`config.mk`:
```
export PLATFORM = asap7
export DESIGN_NAME = tile_painter
export DESIGN_NICKNAME = d
export VERILOG_FILES = /design/src/rtl/tile_pkg.sv /design/src/rtl/key_debounce.sv /design/src/rtl/tile_painter.sv
export SDC_FILE = /design/constraint.sdc
export NUM_CORES = 1
export LEC_CHECK = 0
export ABC_CLOCK_PERIOD_IN_PS = 420
export BUFFER_PORTS_ARGS = -buffer_cell BUFx3_ASAP7_75t_R
export CAP_MARGIN = 20
export CORE_MARGIN = 2
export CORE_UTILIZATION = 45
export CORNER = TC
export CTS_CLUSTER_SIZE = 10
export DETAILED_ROUTE_END_ITERATION = 8
export HOLD_SLACK_MARGIN = 5.0
export PLACE_DENSITY = 0.61
export SKIP_LAST_GASP = 1
export SLEW_MARGIN = 20
export SYNTH_ARGS = -nofsm -noshare
export SYNTH_HDL_FRONTEND = slang
export SYNTH_HIERARCHICAL = 1
export SYNTH_MINIMUM_KEEP_SIZE = 0
export SYNTH_SLANG_ARGS = --single-unit
```
`constraint.sdc`:
```
# times in ps, capacitances in fF
create_clock -name clk -period 420 [get_ports clk]
set_clock_uncertainty 10 [all_clocks]
set_input_delay 126 -clock clk [delete_from_list [all_inputs] [get_ports clk]]
set_output_delay 126 -clock clk [all_outputs]
set_load 0.5 [all_outputs]
```
`src/rtl/tile_pkg.sv`:
```
// Shared constants, key indices and FSM state type for the tile painter.
package tile_pkg;

  localparam int TILE_DIM = 8;
  localparam int COORD_W  = 3;
  localparam int ADDR_W   = 6;
  localparam int COLOR_W  = 9;
  localparam int NUM_KEYS = 4;

  localparam int KEY_PAINT = 0;
  localparam int KEY_MOVEX = 1;
  localparam int KEY_MOVEY = 2;
  localparam int KEY_CLEAR = 3;

  typedef enum logic [1:0] {
    IDLE  = 2'd0,
    PAINT = 2'd1,
    CLEAR = 2'd2
  } state_t;

  // One cursor step with natural modulo-8 wrap in both directions.
  function automatic logic [COORD_W-1:0] step_coord(input logic [COORD_W-1:0] c,
                                                    input logic dec);
    step_coord = dec ? (c - COORD_W'(1)) : (c + COORD_W'(1));
  endfunction

endpackage

```
`src/rtl/key_debounce.sv`:
```
// One push-button: 2-flop synchroniser, stable-level debounce counter and a
// single-cycle press pulse on each debounced 1->0 transition.
module key_debounce #(
  parameter int DEBOUNCE_CYCLES = 500000,
  parameter int DB_W            = 20
) (
  input  logic clk,
  input  logic rst,
  input  logic i_key_n,
  output logic o_press
);

  localparam logic [DB_W-1:0] CNT_LAST = DB_W'(DEBOUNCE_CYCLES - 1);

  logic            r_sync1;
  logic            r_sync2;
  logic            r_level;
  logic [DB_W-1:0] r_cnt;
  logic            r_press;

  // Synchronise, then accept a new level only after it has been stable long enough.
  always_ff @(posedge clk or posedge rst) begin
    if (rst) begin
      r_sync1 <= 1'b1;
      r_sync2 <= 1'b1;
      r_level <= 1'b1;
      r_cnt   <= '0;
      r_press <= 1'b0;
    end else begin
      r_sync1 <= i_key_n;
      r_sync2 <= r_sync1;
      r_press <= 1'b0;
      if (r_sync2 == r_level) begin
        r_cnt <= '0;
      end else if (r_cnt == CNT_LAST) begin
        r_level <= r_sync2;
        r_cnt   <= '0;
        r_press <= ~r_sync2;
      end else begin
        r_cnt <= r_cnt + DB_W'(1);
      end
    end
  end

  assign o_press = r_press;

endmodule

```
`src/rtl/tile_painter.sv`:
```
// Write-side controller for the 8x8 RGB333 tile memory: paint, cursor move, clear.
// Optional raster-style cursor advance after each paint: TILE_PAINTER_AUTO_ADVANCE_EN.
module tile_painter
  import tile_pkg::*;
#(
  parameter int DEBOUNCE_CYCLES = 500000,
  parameter int DB_W            = 20
) (
  input  logic                clk,
  input  logic                rst,
  input  logic [NUM_KEYS-1:0] key_n,
  input  logic [9:0]          sw,
  output logic                we,
  output logic [ADDR_W-1:0]   wa,
  output logic [COLOR_W-1:0]  wv,
  output logic [COORD_W-1:0]  cur_x,
  output logic [COORD_W-1:0]  cur_y,
  output logic                busy
);

  logic [NUM_KEYS-1:0] w_press;

  for (genvar g = 0; g < NUM_KEYS; g++) begin : g_key
    key_debounce #(
      .DEBOUNCE_CYCLES(DEBOUNCE_CYCLES),
      .DB_W           (DB_W)
    ) u_key (
      .clk    (clk),
      .rst    (rst),
      .i_key_n(key_n[g]),
      .o_press(w_press[g])
    );
  end

  state_t               r_state;
  state_t               w_state_nxt;
  logic                 r_we,    w_we_nxt;
  logic [ADDR_W-1:0]    r_wa,    w_wa_nxt;
  logic [COLOR_W-1:0]   r_wv,    w_wv_nxt;
  logic [COORD_W-1:0]   r_cur_x, w_cur_x_nxt;
  logic [COORD_W-1:0]   r_cur_y, w_cur_y_nxt;
  logic                 r_busy,  w_busy_nxt;
  logic [COORD_W-1:0]   w_base_x;
  logic [COORD_W-1:0]   w_base_y;

  // State and all outputs are registered together.
  always_ff @(posedge clk or posedge rst) begin
    if (rst) begin
      r_state <= IDLE;
      r_we    <= 1'b0;
      r_wa    <= '0;
      r_wv    <= '0;
      r_cur_x <= '0;
      r_cur_y <= '0;
      r_busy  <= 1'b0;
    end else begin
      r_state <= w_state_nxt;
      r_we    <= w_we_nxt;
      r_wa    <= w_wa_nxt;
      r_wv    <= w_wv_nxt;
      r_cur_x <= w_cur_x_nxt;
      r_cur_y <= w_cur_y_nxt;
      r_busy  <= w_busy_nxt;
    end
  end

  // Cursor before moves: the raster advance (if enabled) applies on a paint press.
`ifdef TILE_PAINTER_AUTO_ADVANCE_EN
  assign w_base_x = w_press[KEY_PAINT] ? (r_cur_x + COORD_W'(1)) : r_cur_x;
  assign w_base_y = (w_press[KEY_PAINT] && (r_cur_x == COORD_W'(TILE_DIM - 1)))
                    ? (r_cur_y + COORD_W'(1)) : r_cur_y;
`else
  assign w_base_x = r_cur_x;
  assign w_base_y = r_cur_y;
`endif

  // Next-state and next-output logic; r_wa doubles as the clear address counter.
  always_comb begin
    w_state_nxt = r_state;
    w_we_nxt    = 1'b0;
    w_wa_nxt    = r_wa;
    w_wv_nxt    = r_wv;
    w_cur_x_nxt = r_cur_x;
    w_cur_y_nxt = r_cur_y;
    w_busy_nxt  = 1'b0;
    case (r_state)
      IDLE: begin
        if (w_press[KEY_CLEAR]) begin
          w_state_nxt = CLEAR;
          w_we_nxt    = 1'b1;
          w_wa_nxt    = '0;
          w_wv_nxt    = sw[COLOR_W-1:0];
          w_busy_nxt  = 1'b1;
        end else begin
          if (w_press[KEY_PAINT]) begin
            w_state_nxt = PAINT;
            w_we_nxt    = 1'b1;
            w_wa_nxt    = {r_cur_x, r_cur_y};
            w_wv_nxt    = sw[COLOR_W-1:0];
          end else begin
            w_state_nxt = IDLE;
          end
          // Moves override the advance per axis and use the pre-move cursor.
          w_cur_x_nxt = w_press[KEY_MOVEX] ? step_coord(r_cur_x, sw[9]) : w_base_x;
          w_cur_y_nxt = w_press[KEY_MOVEY] ? step_coord(r_cur_y, sw[9]) : w_base_y;
        end
      end
      PAINT: begin
        w_state_nxt = IDLE;
      end
      CLEAR: begin
        if (r_wa == ADDR_W'(TILE_DIM * TILE_DIM - 1)) begin
          w_state_nxt = IDLE;
        end else begin
          w_we_nxt   = 1'b1;
          w_wa_nxt   = r_wa + ADDR_W'(1);
          w_busy_nxt = 1'b1;
        end
      end
      default: begin
        w_state_nxt = IDLE;
      end
    endcase
  end

  assign we    = r_we;
  assign wa    = r_wa;
  assign wv    = r_wv;
  assign cur_x = r_cur_x;
  assign cur_y = r_cur_y;
  assign busy  = r_busy;

endmodule

```
==> results.toml, run 1 <==
[clocking]
clock_latency_ps = 83
cts.htree.levels = 4
postCtsHoldBufs = 0
cts_setup_buffers = 0
cts.path.max_buffers = 2
ctsResizeCount = 0
tritoncts = "done"
cts_sinks = 121
path_clk_slew_ps = 14
cts_buffers = 17
cts-root-buf = "BUFx4"

[worst_setup_path]
start_kind = "register"
worst_setup_path_end_kind = "output port"
worstPathRequired_ps = 284
path_max_fanout = 6
cp.arrival_ps = 215
critPathKind = "register to output port"

[pwr]
power.leakage_nw = 79.33
p_clk_share_pct = 62.0
powerDensity_nw_per_um2 = 5869
power.internal_uw = 456.6
power.share.combinational_pct = 5.0
power_switching_uw = 169.6
peakVddDrop_mv = 2.287
seqPwrFrac_pct = 33.0
finalPower_uw = 626.2
switching_share_pct = 27.08

[drt]
m2_length_um = 716
finalWirelength_mm = 1.631
routed-wl-m4_um = 93
via_count = 6094
wl_m3_um = 792
drt-initial-drc-count = 159
top_layer = "M5"
avgViaCountPerCell = 6.941
wl_per_cell_um = 1.858
drc = 0
postRouteAntennaNets = 0
first_pass_iters = 4

[floorplan]
die_y_um = 18.28
coreArea_um2 = 199.4
ios = 39
start_util_pct = 46.05
fp.dieArea_um2 = 334.3
num_rows = 52
fp.dieW_um = 18.28

[global_routing]
grt_pass1_wl_mm = 2.713
grt.total_usage_pct = 5.991
grt_overflow_total = 0
grt_pass1_vias = 5558
grt_max_degree = 26

[yosys]
netlist_area_um2 = 91.83
synth-seq-cells = 121
synth_cell_types = 35
yosysSeqAreaShare_pct = 49.95
yosysWarnings = 36
syn_inst = 611
synthArstFlopShare_pct = 100.0
ys.flop_type = "DFFASRHQNx1"
avgSynthCellArea_um2 = 0.1503

[placed_design]
place_congestion = 0.5364
hpwl_mm = 1.191
dp_slack_ps = 108.7
io_buffer_count = 38

[timing]
worst_pin_slew_ps = 213.2
fmax_ghz = 2.853
relSlewSlack_pct = 33.37
finalSetupViolCount = 0
tns_ps = 0
finalHoldViolations = 0
postLayoutSetupSlackWorst_ps = 69.45
min_period_ps = 350.5
timing.final.crit_share_pct = 83.46
slew_violations = 0
rsz0062_at_grt = "no"

[final_layout]
final_layout_size_suffix_gt1_share_pct = 26.10
syn_to_final_growth_pct = 16.21
final_nets = 777
antennaDiodeCount = 0
fin_util_pct = 53.52

[worst_hold_path]
hold_class = "register to register"

[outcome]
status = "complete, no violations"

[run]
drv_cap = 0
kinds of logic after synthesis:
logic type / Yosys count / synth area share (%)
flip-flops: 121 / 49.95
AND/OR/NAND/NOR: 273 / 28.33
AO/OA/AOI/OAI: 89 / 11.15
buffers and inverters: 98 / 5.970
XOR/XNOR: 25 / 4.366
other: 5 / 0.2382
final timing paths:
path / startpoint / endpoint / slack [ps] / cells past startpoint
hold reg to reg: g_key[3].u_key/r_sync1 / g_key[3].u_key/r_sync2 / 32 / 1
setup reg to reg: g_key[2].u_key/r_cnt[0] / g_key[2].u_key/r_cnt[18] / 104 / 4
min in group asynchronous: rst / g_key[2].u_key/o_press / 65 / 2
max in group asynchronous: rst / g_key[1].u_key/r_cnt[5] / 226 / 3
hold / removal: g_key[3].u_key/r_sync1 / g_key[3].u_key/r_sync2 / 32 / 1
setup / recovery: wa[0] / wa[0] / 69 / 2
flip-flops by register name, indices dropped and copies added (netlist names):
register / cells
g_key.u_key/r_sync2: 4
wv: 9
cur_y: 3
g_key.u_key/r_cnt: 80
we: 1
r_state: 2
g_key.u_key/r_sync1: 4
wa: 6
busy: 1
g_key.u_key/r_level: 4
g_key.u_key/o_press: 4
cur_x: 3
through the flow:
step / hold WS, ps / area, µm² / std cells
after global placement: 36.82 / 101.3 / 846
after global routing: 27.01 / 106.7 / 878
after detailed placement: 37.00 / 101.3 / 846
final: 32.43 / 106.7 / 878
after floorplan: 36.63 / 96.90 / 727
after CTS: 29.72 / 106.7 / 878
worst max-delay path: stages (launching register included):
cell         delay [ps]
DFFASRHQNx1          79
INVx1                30
BUFx3                23
layout make-up:
cell class,instances,area (µm²)
multi-input cells,387,40.26
tie cells,121,5.293
clock inverters,7,0.5832
repair buffers,42,3.674
inverters,71,3.135
clock buffers,25,4.870
fillers,1011,92.69
flip-flops and latches,121,45.87
well taps,104,3.033
cells in the final DEF, fill, tap and decap left out, drive strengths merged, types with 17 or more instances in the layout:
| cell | synthesis | routed |
|---|---|---|
| DFFASRHQN | 121 | 121 |
| TIEHI | 5 | 121 |
| INV | 71 | 78 |
| BUF | 27 | 67 |
| AND3 | 50 | 50 |
| OR4 | 45 | 45 |
| OAI21 | 43 | 43 |
| OR2 | 40 | 40 |
| AND4 | 38 | 38 |
| OR3 | 33 | 33 |
| NAND2 | 28 | 28 |
| XNOR2 | 17 | 17 |
Yosys cell counts, types with 5 or more instances:
cell	count	area share (%)
BUFx3	6	0.57
OR3x1	33	3.1
OA21x2	15	1.7
OR4x2	5	0.64
AND3x1	50	4.8
OAI21x1	43	5.5
AND4x2	16	2.0
AND4x1	22	2.4
AOI21x1	8	1.0
AO21x1	6	0.57
DFFASRHQNx1	121	50
OR4x1	40	4.4
BUFx2	17	1.3
XNOR2x2	17	3.0
INVx1	69	3.3
NAND2x1	27	2.6
AND2x2	15	1.4
XOR2x2	8	1.4
NOR2x1	11	1.0
OR5x1	5	0.64
OA211x2	7	0.89
TIEHIx1	5	0.24
OR2x2	40	3.8
metal layers:
metal,track usage (%),vias to the layer above
M4,1.450,24
M6,0,0
M1,-,2311
M5,1.657,0
M2,14.72,3498
M7,0,-
M3,11.49,261
power by group through the flow:
stage          Clock [mW]  Sequential (mW)  Combinational, mW
2_1_floorplan           0            0.211             0.0252
3_3_place_gp            0            0.211             0.0309
3_5_place_dp            0            0.211             0.0312
4_1_cts             0.393            0.207             0.0313
5_1_grt             0.405            0.207             0.0340
6_report            0.388            0.207             0.0314
Note: power is estimated with default switching activity, not from simulation.
==> run 2, diff against run 1 <==
Settings changed: ABC_AREA set to 1, ABC_CLOCK_PERIOD_IN_PS 420 to 306, PLACE_DENSITY 0.61 to 0.63.
Clock period 420 ps to 306 ps, I/O delays scaled along.
==> results.toml, run 2 <==
[drt]
routed-wl-m4_um = 118
via_count = 6770
first_pass_iters = 4
postRouteAntennaNets = 0
drt-initial-drc-count = 141
wl_m3_um = 839
drc = 0
finalWirelength_mm = 1.828
wl_per_cell_um = 1.669
m2_length_um = 848
avgViaCountPerCell = 6.183
top_layer = "M5"

[placed_design]
post-place-cells = 1049
io_buffer_count = 38
dp_slack_ps = 37.04
hpwl_mm = 1.407
placed_area_um2 = 119.5
place_congestion = 0.5393

[worst_setup_path]
critPathKind = "register to output port"
slowest_delay_ps = 61
critPathBufInv = 2
worst_setup_path_end_kind = "output port"
reg2regPathDepth = 6
cp_slowest_cell = "DFFASRHQNx1"
path_cells = "INVx1 > BUFx3"
start_kind = "register"
cp.depth = 2
cp_top_family = "flip-flops"
path_max_fanout = 3
cp.arrival_ps = 193
worstPathRequired_ps = 204

[clocking]
cts_buffers = 17
tritoncts = "done"
cts_sinks = 121
cts-root-buf = "BUFx4"
path_clk_slew_ps = 15
cts.htree.levels = 4
clock_latency_ps = 83
cts.path.max_buffers = 2

[pwr]
peakVddDrop_mv = 3.118
powerDensity_nw_per_um2 = 6890
power.leakage_nw = 91.73

[yosys]
synthArstFlopShare_pct = 100.0
ys_top_cells_by_count = "132 x NOR2x1, 121 x DFFASRHQNx1, 113 x INVx1, 85 x NAND2x1, 39 x AO21x1"
ys.flop_type = "DFFASRHQNx1"
synth-seq-cells = 121
netlist_area_um2 = 105.6
avgSynthCellArea_um2 = 0.1393
synth_area_leaders = "DFFASRHQNx1 43%, NOR2x1 11%, NAND2x1 7.0%"
syn_inst = 758
yosysTopAreaCellShare_pct = 43.45
yosysSeqAreaShare_pct = 43.45
yosysWarnings = 36
synth_cell_types = 23
yosysMostFrequentCell = "NOR2x1"
yosys.area.top_type = "DFFASRHQNx1"

[timing]
timing.final.crit_share_pct = 96.37
min_period_ps = 294.9
finalHoldViolations = 0
fmax_ghz = 3.391
relSlewSlack_pct = 59.28
tns_ps = 0
rsz0062_at_grt = "no"
whs_ps = 15.59
finalSetupViolCount = 0
slew_violations = 0
postLayoutSetupSlackWorst_ps = 11.10
worst_pin_slew_ps = 130.3

[floorplan]
coreArea_um2 = 230.2
start_util_pct = 45.85
num_rows = 56
ios = 39
die_y_um = 19.32
fp.dieArea_um2 = 373.1
fp.dieW_um = 19.32

[final_layout]
antennaDiodeCount = 0
layout_commonest_cell = "NOR2x1"
final_nets = 986
final_layout_size_suffix_gt1_share_pct = 22.28
syn_to_final_growth_pct = 19.57
final_area_um2 = 126.2
largest_register_ffs = 80
regMostFlops = "g_key.u_key/r_cnt"
stdcell_count = 1095
final_cell_mix = "132 x NOR2x1, 121 x DFFASRHQNx1, 121 x TIEHIx1"

[run]
drv_cap = 0

[global_routing]
grt_max_degree = 26
grt_pass1_vias = 6034
grt.total_usage_pct = 6.133
grt_pass1_wl_mm = 2.973
grt_overflow_total = 0

[worst_hold_path]
holdPathStages = 2
hold_class = "input pin to register"

[outcome]
status = "complete, no violations"
run 2: cell families (layout without fill, tap and decap cells):
group / count (synthesis) / in the layout / synth area share [%]
simple gates: 375 / 375 / 36.38
flops: 121 / 121 / 43.45
buf+inv: 120 / 229 / 5.152
compound gates: 116 / 116 / 11.62
xor+xnor: 21 / 21 / 3.191
other cells: 5 / 121 / 0.2072
run 2: layout make-up:
type,count,area (µm²)
inverters,118,5.307
multi-input cells,512,54.03
tie cells,121,5.293
well taps,112,3.266
clock buffers,29,5.307
fillers,1261,104.0
flip-flops and latches,121,45.87
clock inverters,3,0.2333
repair buffers,79,6.911
run 2: final timing paths:
path                                                 end               startpoint  slack [ps]
worst max-delay path                               wa[0]                    wa[0]          11
worst min-delay path              g_key[3].u_key/r_sync1                 key_n[3]          16
worst max register to register  g_key[2].u_key/r_cnt[16]  g_key[2].u_key/r_cnt[0]          34
worst min register to register    g_key[0].u_key/r_sync2   g_key[0].u_key/r_sync1          36
max in group asynchronous       g_key[1].u_key/r_cnt[14]                      rst         166
min in group asynchronous       g_key[0].u_key/r_cnt[19]                      rst          27
run 2: per-layer routing:
| metal | track usage, % | up-vias |
|---|---|---|
| M6 | 0 | 0 |
| M5 | 1.248 | 0 |
| M2 | 15.81 | 3825 |
| M1 | - | 2681 |
| M4 | 1.910 | 23 |
| M7 | 0 | - |
| M3 | 11.14 | 241 |
run 2: what timing repair did:
action	4_1_cts	5_1_grt
resized for setup	1	2
hold buffers	4	0
endpoints found under the hold margin	4	0
setup buffers	8	2
setup endpoints to repair	8	3
run 2: report_power, final:
group	switching, mW	internal, mW
Sequential	0.00505	0.274
Combinational	0.0368	0.0150
Clock	0.186	0.352
Total	0.228	0.641
run 2: per-stage QoR:
step                utilization [%]  total power [mW]
floorplan                         -            0.3243
global placement              51.89            0.3359
detailed placement            51.89            0.3361
CTS                           54.73            0.8774
global route                  54.82            0.8986
finish                        54.82            0.8697
==> run 3, diff against run 2 <==
Settings changed: CAP_MARGIN 20 to not set, CORE_ASPECT_RATIO set to 0.9, REMOVE_ABC_BUFFERS set to 1.
==> results.toml, run 3 (synthesized netlist as in run 2, its figures left out) <==
[global_routing]
grt_overflow_total = 0
grt_pass1_vias = 6210
grt.total_usage_pct = 6.120
grt_pass1_wl_mm = 3.030
grt_max_degree = 26

[clocking]
tritoncts = "done"
cts-root-buf = "BUFx4"
cts.htree.levels = 4
cts_sinks = 121
clock_latency_ps = 83
path_clk_slew_ps = 14
cts.path.max_buffers = 2
cts_buffers = 17

[outcome]
status = "complete, no violations"

[final_layout]
layout_commonest_cell = "NOR2x1"
stdcell_count = 1092
fin_util_pct = 54.57
fillers = 1230
regMostFlops = "g_key.u_key/r_cnt"
seqCellArea_um2 = 45.87
largest_register_ffs = 80
final_layout_size_suffix_gt1_share_pct = 22.41
syn_to_final_growth_pct = 19.05
final_nets = 989
multi_input_area_um2 = 54.03
antennaDiodeCount = 0
final_cell_mix = "132 x NOR2x1, 121 x DFFASRHQNx1, 121 x TIEHIx1"

[drt]
drt-initial-drc-count = 127
drc = 0
finalWirelength_mm = 1.807
first_pass_iters = 4
via_count = 6691
wl_per_cell_um = 1.655
postRouteAntennaNets = 0
avgViaCountPerCell = 6.127

[floorplan]
start_util_pct = 45.84
die_y_um = 18.53
fp.dieArea_um2 = 373.3
ios = 39
num_rows = 53
fp.dieW_um = 20.14
coreArea_um2 = 230.3

[pwr]
powerDensity_nw_per_um2 = 6538
peakVddDrop_mv = 3.071
power.leakage_nw = 91.01

[worst_setup_path]
reg2regPathDepth = 6
critical_path.startpoint = "wa[3]"
endpoint = "wa[3]"
cp_slowest_cell = "DFFASRHQNx1"
reg2reg_to = "g_key[3].u_key/r_cnt[13]"
worst_setup_path_end_kind = "output port"
start_kind = "register"
cp.arrival_ps = 194
path_cells = "INVx1 > BUFx3"
critPathBufInv = 2
critPathKind = "register to output port"
slowest_delay_ps = 70
cp.depth = 2
cp_top_family = "flip-flops"
worstPathRequired_ps = 204
r2r-start = "g_key[3].u_key/r_cnt[0]"
path_max_fanout = 4
ff2ff_setup_slack_ps = 35

[worst_hold_path]
hold_class = "input pin to register"

[timing]
finalHoldViolations = 0
worst_pin_slew_ps = 123.5
fmax_ghz = 3.377
timing.final.crit_share_pct = 96.78
finalSetupViolCount = 0
relSlewSlack_pct = 61.41
min_period_ps = 296.1
rsz0062_at_grt = "yes"
slew_violations = 0
whs_ps = 15.92

[placed_design]
hpwl_mm = 1.403
io_buffer_count = 38
place_congestion = 0.5533
post-place-cells = 1044

[run]
drv_cap = 0
[run 3: how the worst min path moves through the flow]
stage,start,endpoint,slack (ps),cells past startpoint
final,key_n[3],g_key[3].u_key/r_sync1,16,2
after floorplan,g_key[0].u_key/r_sync1,g_key[0].u_key/r_sync2,37,1
after detailed placement,g_key[2].u_key/r_sync1,g_key[2].u_key/r_sync2,37,1
after global placement,g_key[0].u_key/r_sync1,g_key[0].u_key/r_sync2,37,1
after global routing,key_n[3],g_key[3].u_key/r_sync1,9,2
after CTS,key_n[0],g_key[0].u_key/r_sync1,12,2
[run 3: power breakdown]
| group | internal [mW] | switching (mW) | leakage, nW |
|---|---|---|---|
| registers | 0.274 | 0.00502 | 17.6 |
| clock network | 0.291 | 0.200 | 7.02 |
| logic | 0.0152 | 0.0368 | 66.4 |
| total | 0.580 | 0.242 | 91.0 |
[run 3: layout make-up]
type / count / area share [%]
well taps: 106 / 2.460
tie cells: 121 / 4.212
clock buffers: 22 / 3.318
repair buffers: 82 / 5.662
flip-flops and latches: 121 / 36.50
inverters: 118 / 4.212
clock inverters: 10 / 0.6381
multi-input cells: 512 / 43.00
[run 3: layer usage]
metal | GRT usage [%] | wire, µm | up-vias
M1 | - | - | 2687
M2 | 16.38 | 855 | 3751
M3 | 10.64 | 802 | 231
M4 | 1.695 | 122 | 22
M5 | 1.451 | 27 | 0
M6 | 0 | 0 | 0
M7 | 0 | 0 | -
[run 3: through the flow]
stage,power (mW),TNS [ps],cell area (µm²),setup slack (ps)
2_1_floorplan,0.3243,-161.3,110.5,-31.63
3_3_place_gp,0.3361,0,119.3,40.29
3_5_place_dp,0.3363,0,119.3,36.17
4_1_cts,0.8293,0,125.3,2.592
5_1_grt,0.8502,-0.8710,125.7,-0.8710
6_report,0.8216,0,125.7,9.864
[run 3: worst register-to-register path, delay by kind of cell, from the launching register on]
| kind | cells | stage delay (ps) |
|---|---|---|
| AO/OA/AOI/OAI | 2 | 62 |
| flip-flops | 1 | 72 |
| AND/OR/NAND/NOR | 4 | 104 |
[run 3: what timing repair did]
item | CTS | global route
hold buffers | 4 | 0
gates resized for setup | 1 | 1
endpoints found under the hold margin | 4 | 0
setup buffers | 8 | 4
endpoints found under the setup margin | 8 | 3
